$ cat src/rtl/vga_scanout.sv
// VGA 640x480@60 scan-out of the renderer's column line buffer, mapping iteration counts to RGB332.
// Optional feature macro: VGA_PALETTE_EN selects a 16-entry palette ROM instead of the greyscale map.
module vga_scanout #(
    parameter int         H_ACTIVE = 640,
    parameter int         H_FP     = 16,
    parameter int         H_SYNC   = 96,
    parameter int         H_BP     = 48,
    parameter int         V_ACTIVE = 480,
    parameter int         V_FP     = 10,
    parameter int         V_SYNC   = 2,
    parameter int         V_BP     = 33,
    parameter int         SCALE_SH = 1,
    parameter int         COLS     = 256,
    parameter logic [7:0] BORDER   = 8'h00
) (
    input  logic       clock,
    input  logic       reset_n,
    input  logic       enable,
    output logic [7:0] col_addr,
    input  logic [7:0] pixel_data,
    input  logic [7:0] max_iter,
    output logic       row_req,
    output logic [8:0] row_idx,
    output logic       frame_start,
    output logic       hsync,
    output logic       vsync,
    output logic       de,
    output logic [7:0] rgb
);

    localparam int H_TOTAL = H_ACTIVE + H_FP + H_SYNC + H_BP;
    localparam int V_TOTAL = V_ACTIVE + V_FP + V_SYNC + V_BP;

    localparam logic [9:0] H_LAST     = 10'(H_TOTAL - 1);
    localparam logic [9:0] V_LAST     = 10'(V_TOTAL - 1);
    localparam logic [9:0] H_ACT      = 10'(H_ACTIVE);
    localparam logic [9:0] V_ACT      = 10'(V_ACTIVE);
    localparam logic [9:0] H_SYNC_BEG = 10'(H_ACTIVE + H_FP);
    localparam logic [9:0] H_SYNC_END = 10'(H_ACTIVE + H_FP + H_SYNC);
    localparam logic [9:0] V_SYNC_BEG = 10'(V_ACTIVE + V_FP);
    localparam logic [9:0] V_SYNC_END = 10'(V_ACTIVE + V_FP + V_SYNC);
    localparam logic [9:0] COLS_LIM   = 10'(COLS);
    localparam logic [7:0] COL_MAX    = 8'(COLS - 1);

    typedef enum logic [1:0] {
        IDLE,
        RUN,
        DRAIN
    } state_t;

    state_t     state;
    state_t     state_next;
    logic [9:0] h_count;
    logic [9:0] v_count;
    logic       active;
    logic       frame_end;

    assign active    = (state != IDLE);
    assign frame_end = (h_count == H_LAST) && (v_count == V_LAST);

    always_ff @(posedge clock or negedge reset_n) begin
        if (!reset_n) begin
            state <= IDLE;
        end else begin
            state <= state_next;
        end
    end

    // A frame in progress is never cut short: dropping enable only stops at the last pixel.
    always_comb begin
        state_next = state;
        case (state)
            IDLE: begin
                if (enable) state_next = RUN;
            end
            RUN: begin
                if (!enable) state_next = frame_end ? IDLE : DRAIN;
            end
            DRAIN: begin
                if (enable)         state_next = RUN;
                else if (frame_end) state_next = IDLE;
            end
            default: state_next = IDLE;
        endcase
    end

    always_ff @(posedge clock or negedge reset_n) begin
        if (!reset_n) begin
            h_count <= '0;
            v_count <= '0;
        end else if (!active) begin
            h_count <= '0;
            v_count <= '0;
        end else if (h_count == H_LAST) begin
            h_count <= '0;
            v_count <= (v_count == V_LAST) ? 10'd0 : v_count + 10'd1;
        end else begin
            h_count <= h_count + 10'd1;
        end
    end

    logic [9:0] col_full;
    logic [9:0] row_full;
    logic [9:0] v_next;
    logic [9:0] row_next;

    assign col_full    = h_count >> SCALE_SH;
    assign row_full    = v_count >> SCALE_SH;
    assign v_next      = (v_count == V_LAST) ? 10'd0 : v_count + 10'd1;
    assign row_next    = v_next >> SCALE_SH;
    assign col_addr    = (col_full >= COLS_LIM) ? COL_MAX : col_full[7:0];
    assign frame_start = (state == RUN) && (h_count == 10'd0) && (v_count == 10'd0);

    logic de_now;
    logic hsync_now;
    logic vsync_now;
    logic border_now;
    logic row_req_now;

    assign de_now      = active && (h_count < H_ACT) && (v_count < V_ACT);
    assign hsync_now   = !(active && (h_count >= H_SYNC_BEG) && (h_count < H_SYNC_END));
    assign vsync_now   = !(active && (v_count >= V_SYNC_BEG) && (v_count < V_SYNC_END));
    assign border_now  = (col_full >= COLS_LIM) || (row_full >= COLS_LIM);
    // The last line always asks for row 0 so the next frame's first row is ready in time.
    assign row_req_now = active && (h_count == H_ACT)
                         && ((row_next != row_full) || (v_count == V_LAST))
                         && (row_next < COLS_LIM);

    always_ff @(posedge clock or negedge reset_n) begin
        if (!reset_n) begin
            row_req <= 1'b0;
            row_idx <= '0;
        end else begin
            row_req <= row_req_now;
            if (row_req_now) row_idx <= row_next[8:0];
        end
    end

    logic [7:0] mapped;
    logic [7:0] colour;

`ifdef VGA_PALETTE_EN
    // Entry k = {k[3:1], k[2:0], k[3:2]}.
    always_comb begin
        mapped = 8'h00;
        case (pixel_data[3:0])
            4'd0:    mapped = 8'h00;
            4'd1:    mapped = 8'h04;
            4'd2:    mapped = 8'h28;
            4'd3:    mapped = 8'h2C;
            4'd4:    mapped = 8'h51;
            4'd5:    mapped = 8'h55;
            4'd6:    mapped = 8'h79;
            4'd7:    mapped = 8'h7D;
            4'd8:    mapped = 8'h82;
            4'd9:    mapped = 8'h86;
            4'd10:   mapped = 8'hAA;
            4'd11:   mapped = 8'hAE;
            4'd12:   mapped = 8'hD3;
            4'd13:   mapped = 8'hD7;
            4'd14:   mapped = 8'hFB;
            4'd15:   mapped = 8'hFF;
            default: mapped = 8'h00;
        endcase
    end
`else
    assign mapped = {pixel_data[7:5], pixel_data[7:5], pixel_data[7:6]};
`endif

    assign colour = (pixel_data >= max_iter) ? 8'h00 : mapped;

    logic de_d1;
    logic hsync_d1;
    logic vsync_d1;
    logic border_d1;

    // Two-stage flag delay matches the one-cycle read latency of the buffer plus the output register.
    always_ff @(posedge clock or negedge reset_n) begin
        if (!reset_n) begin
            de_d1     <= 1'b0;
            hsync_d1  <= 1'b1;
            vsync_d1  <= 1'b1;
            border_d1 <= 1'b1;
            de        <= 1'b0;
            hsync     <= 1'b1;
            vsync     <= 1'b1;
            rgb       <= 8'h00;
        end else begin
            de_d1     <= de_now;
            hsync_d1  <= hsync_now;
            vsync_d1  <= vsync_now;
            border_d1 <= border_now;
            de        <= de_d1;
            hsync     <= hsync_d1;
            vsync     <= vsync_d1;
            rgb       <= (!de_d1 || border_d1) ? BORDER : colour;
        end
    end

endmodule
$ cat config.mk
export PLATFORM = asap7
export DESIGN_NAME = vga_scanout
export DESIGN_NICKNAME = d
export VERILOG_FILES = /design/src/rtl/vga_scanout.sv
export SDC_FILE = /design/constraint.sdc
export NUM_CORES = 1
export LEC_CHECK = 0
export ABC_AREA = 0
export BUFFER_PORTS_ARGS = -buffer_cell BUFx4_ASAP7_75t_R
export CORE_ASPECT_RATIO = 1.1
export CORE_MARGIN = 1
export CORE_UTILIZATION = 61
export CORNER = BC
export DETAILED_ROUTE_END_ITERATION = 10
export GPL_ROUTABILITY_DRIVEN = 1
export PLACE_DENSITY = 0.87
export SYNTH_ARGS = -nofsm -noshare
export SYNTH_HDL_FRONTEND = slang
export SYNTH_SLANG_ARGS = --single-unit
$ cat constraint.sdc
# times in ps, capacitances in fF
create_clock -name clock -period 370 [get_ports clock]
set_input_delay 18.5 -clock clock [delete_from_list [all_inputs] [get_ports clock]]
set_output_delay 18.5 -clock clock [all_outputs]
set_load 2 [all_outputs]
==> metrics.cfg, run 1 <==
[clocking]
cts_tree = built
cts.clk_slew.worst_paths_ps = 27
numCtsBuffers = 5
clock_sinks = 42
clk_latency_ps = 39
clk_path_buf_depth = 2
htreeDepth = 2
root_buffer = BUFx2

[logic_synthesis]
yosys_warnings = 1
synth_seq_cells = 42
synthArstFlopShare = 1.00
avgSynthCellArea_um2 = 0.142
yosysSeqAreaShare = 0.465
syn_area_um2 = 34.2
synthCells = 241
synth-main-ff-cell = DFFASRHQNx1
ys_types = 37

[detailed_routing]
first_pass_iters = 2
wl_m2_um = 188
route.m4.wl_um = 66
ant_nets = 0
finalWirelength_um = 600
wl_m3_um = 315
drc = 0
detail_route.iter0.violations = 70
vias = 2397
via_per_inst = 6.29
wire_per_inst_um = 1.57

[finish]
antenna_cells = 0
fillerInstances = 267
final_util = 0.781
ff_latch_area_um2 = 15.9
fin_nets = 344
drive_gt1_frac = 0.342
syn2layout_area_growth_pct = 22.0
multi_input_area_um2 = 14.6

[setup_path]
ff2ff_path_depth = 6
r2r_slack_ps = 93
timing.critical_path.from = v_count[3]
crit_fanout = 18
critPathSlowestCell = DFFASRHQNx1
timing.rr.end = row_idx[1]
critical_path_required_ps = 397
critPathKind = reg2reg
crit_chain = OR5x1 > OR3x1 > AO22x2 > AND4x1 > NAND2x1 > OA21x2
critPathArrivalTime_ps = 304
crit_family = simple AND/OR/NAND/NOR gates
critPathLaunchType = flop
crit_buf_inv = 0
r2r-start = v_count[3]
crit_path_max_incr_delay_ps = 67
crit_path_end_kind = flop

[placed_design]
gp_congestion = 0.527
numPortBuffers = 48
dp_hpwl_um = 481

[sta]
fmax_mhz = 3610
min_period_ps = 277
setup_tns_ps = 0
hold_ws_ps = -0.345
slew_viol_final = 0
worst_pin_slew_ps = 117
hold_violations = 3
fin_crit_sh = 0.748
setup_viol = 0
skew_ps = 3.63
relSlewSlack = 0.635
rsz0062_at_grt = no

[floorplan]
die_h_um = 9.85
num_rows = 28
io_pins = 49
core_um2 = 53.5
start_util = 0.640
dieArea_um2 = 90.0
die_w_um = 9.14

[pwr]
cellPowerDensity_nw_per_um2 = 6430
power_frac_clock = 0.316
vdd_drop_max_mv = 1.79
pwr-share-comb = 0.233
intPower_mw = 0.179
seq_power_share = 0.450
switchingPower_mw = 0.0892
p_leak_nw = 21.8
p_sw_frac = 0.333

[global_route]
use_m3 = 0.184
grtUsagem4 = 0.0253
grt_use_total = 0.0852
grt_max_degree = 43
top_usage_layer = M3
gr-usage-m2 = 0.170
grt_pass1_vias = 2300
grt.overflow.total = 0
grt_pass1_wl_um = 1010

[run]
cap_violations = 0

[hold_path]
hold_class = in2async

[outcome]
violations = hold timing
status = finished with violations

[kinds of logic (layout without fill, tap and decap cells)]
kind of cell / after synthesis / count (layout) / synth area share
DFF: 42 / 42 / 0.465
buffers and inverters: 60 / 103 / 0.108
and+or+nand+nor: 90 / 90 / 0.246
adders and majority gates: 2 / 2 / 0.00767
AOI/OAI and AO/OA: 36 / 36 / 0.124
xor gates and xnor gates: 10 / 10 / 0.0469
other: 1 / 42 / 0.00128
[registers in the layout (all words and copies together) (netlist names)]
name,flops
vsync,1
row_req,1
h_count,10
state,2
vsync_d1,1
v_count,10
hsync_d1,1
hsync,1
border_d1,1
rgb,3
de_d1,1
row_idx,9
de,1
[cell usage after synthesis, drive strengths merged, types with 6 or more instances]
master,count,area share
DFFASRHQN,42,0.47
INV,42,0.054
NAND2,23,0.059
BUF,18,0.054
AND3,15,0.038
AND2,10,0.027
AO21,9,0.026
NOR2,9,0.023
OR3,8,0.021
OR2,7,0.019
OR4,7,0.023
XNOR2,7,0.033
OAI21,6,0.020
[cell type report]
type,instances,share of cell area
Tie cell,42,0.0440
Timing Repair Buffer,54,0.128
Clock inverter,1,0.00175
Clock buffer,6,0.0129
Inverter,42,0.0440
Multi-Input combinational cell,138,0.349
Sequential cell,42,0.381
Tap cell,56,0.0391
[placed cells by master (no fill, tap or decap), drive strengths merged]
| master | n |
|---|---|
| XOR2 | 3 |
| MAJ | 2 |
| OR3 | 8 |
| AOI21 | 2 |
| AND3 | 15 |
| OR5 | 2 |
| BUF | 60 |
| XNOR2 | 7 |
| TIEHI | 42 |
| OA211 | 3 |
| AO21 | 9 |
| NOR2 | 9 |
| AND5 | 3 |
| AND4 | 5 |
| OAI21 | 6 |
| OR2 | 7 |
| DFFASRHQN | 42 |
| AO221 | 1 |
| AO22 | 4 |
| AND2 | 10 |
| OAI22 | 3 |
| OR4 | 7 |
| OA21 | 5 |
| OA221 | 1 |
| NOR3 | 1 |
| NAND2 | 23 |
| AO32 | 2 |
| INV | 43 |
[per-layer routing]
| layer | share of wire | up-vias |
|---|---|---|
| M7 | 0 | - |
| M6 | 0 | 0 |
| M5 | 0.050 | 0 |
| M4 | 0.11 | 34 |
| M3 | 0.53 | 176 |
| M2 | 0.31 | 1282 |
| M1 | - | 905 |
[repair_timing]
item / CTS / global route
setup buffers: 0 / 0
hold endpoints to repair: 41 / 0
hold buffers: 5 / 0
gates resized for setup: 0 / 0
[worst max path at each step]
stage	end	slack, ps	cells past startpoint
finish	row_idx[1]	93	6
global route	row_idx[2]	88	6
CTS	row_idx[1]	94	6
detailed placement	row_idx[1]	98	6
global placement	row_idx[1]	103	6
floorplan	v_count[1]	139	7
[metrics by stage]
step                cells  area [um^2]  setup slack [ps]  total power, mW  hold WS (ps)
finish                381         41.7              93.2            0.268        -0.345
global route          381         41.7              87.9            0.276          1.21
CTS                   381         41.7              93.7            0.268          3.18
detailed placement    369         40.8              98.1            0.186          31.1
global placement      369         40.8               103            0.185          30.9
floorplan             282         36.0               139            0.162         -7.29
[power by group through the flow]
stage	Clock (mW)	Combinational (mW)	Sequential [mW]
after detailed placement	0	0.0614	0.124
after floorplan	0	0.0384	0.123
after CTS	0.0847	0.0627	0.121
final	0.0848	0.0626	0.121
after global placement	0	0.0609	0.124
after global routing	0.0895	0.0654	0.121
No activity file was read; power rests on OpenSTA's default activity.
==> run 2: changes to the inputs <==
Settings changed: CORE_UTILIZATION 61 to 56, PLACE_DENSITY 0.87 to 0.81.
Clock period 370 ps to 260 ps, I/O delays scaled along.
==> run 2 against run 1 <==
- the run now ends clean
- critical path depth increased by 1
- register-to-register slack worse by 74 ps
- combinational power grew 68%
- largest cell class unchanged
- largest power group unchanged
==> metrics.cfg, run 2 (same netlist as run 1, synthesis figures left out) <==
[pwr]
intPower_mw = 0.297  ; +66%
cellPowerDensity_nw_per_um2 = 9850  ; +53%
power_frac_clock = 0.374  ; +0.058
seq_power_share = 0.383  ; -0.067
vdd_drop_max_mv = 2.94  ; +64%
switchingPower_mw = 0.135  ; +52%
pwr-share-comb = 0.243  ; +0.010
totalPowerFinal_mw = 0.432  ; +61%
p_sw_frac = 0.313  ; -0.0194
p_leak_nw = 24.3  ; +12%

[setup_path]
critPathLaunchType = flop
r2r-start = v_count[2]
crit_path_max_incr_delay_ps = 63  ; -3 ps
ff2ff_path_depth = 7  ; +1
r2r_slack_ps = 19  ; -74 ps
critPathSlowestCell = DFFASRHQNx1
critPathArrivalTime_ps = 269  ; -35 ps
crit_fanout = 11  ; -7
crit_path_end_kind = flop
critPathKind = reg2reg
crit_chain = OR5x1 > OR3x1 > AO22x2 > AND4x1 > BUFx6f > NOR2x1 > AO21x2
timing.rr.end = row_idx[7]
critical_path_required_ps = 288  ; -109 ps

[finish]
final_cell_mix = BUFx4 (48), INVx1 (42), DFFASRHQNx1 (42), TIEHIx1 (42), NAND2x1 (23)
fin_area_um2 = 43.9  ; +5.1%
fin_cells = 406  ; +6.6%
fin_nets = 364  ; +5.8%
reg_top3 = h_count: 10 flops, v_count: 10 flops, row_idx: 9 flops
layout_commonest_cell = BUFx4
syn2layout_area_growth_pct = 28.2
antenna_cells = 0  ; unchanged
drive_gt1_frac = 0.382  ; +0.0400
fillerInstances = 338  ; +27%

[hold_path]
hold_class = in2async

[clocking]
cts_setup_buffers = 0  ; unchanged
cts_tree = built
cts.clk_slew.worst_paths_ps = 29  ; +2 ps
postCtsHoldBufs = 12  ; +7
clock_sinks = 42  ; unchanged
numCtsBuffers = 5  ; unchanged
clk_path_buf_depth = 2  ; unchanged
cts_resized = 0  ; unchanged
htreeDepth = 2  ; unchanged
root_buffer = BUFx2
clk_latency_ps = 41  ; about the same

[detailed_routing]
drc = 0  ; unchanged
first_pass_iters = 2  ; unchanged
finalWirelength_um = 607  ; +1.2%
via_per_inst = 6.02  ; -4.4%
vias = 2443  ; +1.9%
wire_per_inst_um = 1.50  ; -5.1%
detail_route.iter0.violations = 56  ; -20%
ant_nets = 0  ; unchanged

[global_route]
grt_max_degree = 38  ; -12%
grt_pass1_vias = 2342  ; +1.8%
grt_use_total = 0.0821  ; -0.00306
grt_pass1_wl_um = 1010  ; unchanged
grt.overflow.total = 0  ; unchanged

[floorplan]
num_rows = 30  ; +7.1%
start_util = 0.571  ; -0.0688
core_um2 = 59.9  ; +12%
die_h_um = 10.2  ; +3.5%
io_pins = 49  ; unchanged
dieArea_um2 = 96.4  ; +7.0%
die_w_um = 9.45  ; +3.4%

[sta]
fin_crit_sh = 0.925  ; +0.177
hold_violations = 0  ; -3
skew_ps = 3.73  ; +0.103 ps
hold_ws_ps = 2.31  ; +2.66 ps
rsz0062_at_grt = no
relSlewSlack = 0.634  ; -0.00166
worst_pin_slew_ps = 117  ; +0.530 ps
setup_tns_ps = 0  ; unchanged
fmax_mhz = 4160  ; +15%
setup_viol = 0  ; unchanged
min_period_ps = 241  ; -36.2 ps
slew_viol_final = 0  ; unchanged

[run]
cap_violations = 0  ; unchanged

[placed_design]
dp_hpwl_um = 459  ; -4.5%
numPortBuffers = 48  ; unchanged
dp.cells = 386  ; +4.6%
gp_congestion = 0.522  ; -1.1%
place_area_um2 = 42.1  ; +3.2%

[outcome]
status = complete, no violations

==> run 2: stage by stage <==
step / worst slack, ps / utilization
after floorplan: 29.2 / -
after CTS: 19.7 / 0.732
after global placement: 28.1 / 0.702
after detailed placement: 24.4 / 0.702
final: 19.4 / 0.732
after global routing: 11.4 / 0.732
==> run 2: area by class of cell <==
cell class	count	area, um^2	share of cell area
Clock buffer	7	0.831	0.0189
Clock inverter	1	0.0729	0.00166
Inverter	42	1.84	0.0419
Multi-Input combinational cell	138	14.6	0.332
Sequential cell	42	15.9	0.363
Tap cell	60	1.75	0.0399
Tie cell	42	1.84	0.0419
Timing Repair Buffer	74	7.06	0.161
==> run 2: power groups by stage <==
stage          clock [mW]  combinational (mW)  sequential, mW
3_3_place_gp            0              0.0999           0.170
4_1_cts             0.164               0.105           0.166
6_report            0.162               0.105           0.166
5_1_grt             0.170               0.109           0.166
3_5_place_dp            0               0.101           0.171
2_1_floorplan           0              0.0546           0.176
==> run 2: worst max path at each step <==
stage	from	end	slack (ps)	cells after the start
after detailed placement	v_count[2]	row_idx[7]	24	7
after global routing	v_count[2]	row_idx[5]	11	7
final	v_count[2]	row_idx[7]	19	7
after CTS	v_count[2]	row_idx[7]	20	7
after floorplan	h_count[1]	v_count[1]	29	7
after global placement	v_count[2]	row_idx[7]	28	7
==> run 2: worst max-delay path, delay by kind of cell (launching register included) <==
kind                   cells  cell delay [ps]
AOI/OAI and AO/OA          2               33
buffers and inverters      1               26
and+or+nand+nor            4              105
DFF                        1               63
==> run 2: metal layers <==
metal	vias to the layer above	wire (um)	GRT usage
M1	946	-	-
M2	1318	199	0.163
M3	144	311	0.174
M4	35	65	0.0237
M5	0	31	0.0413
M6	0	0	0
M7	-	0	0
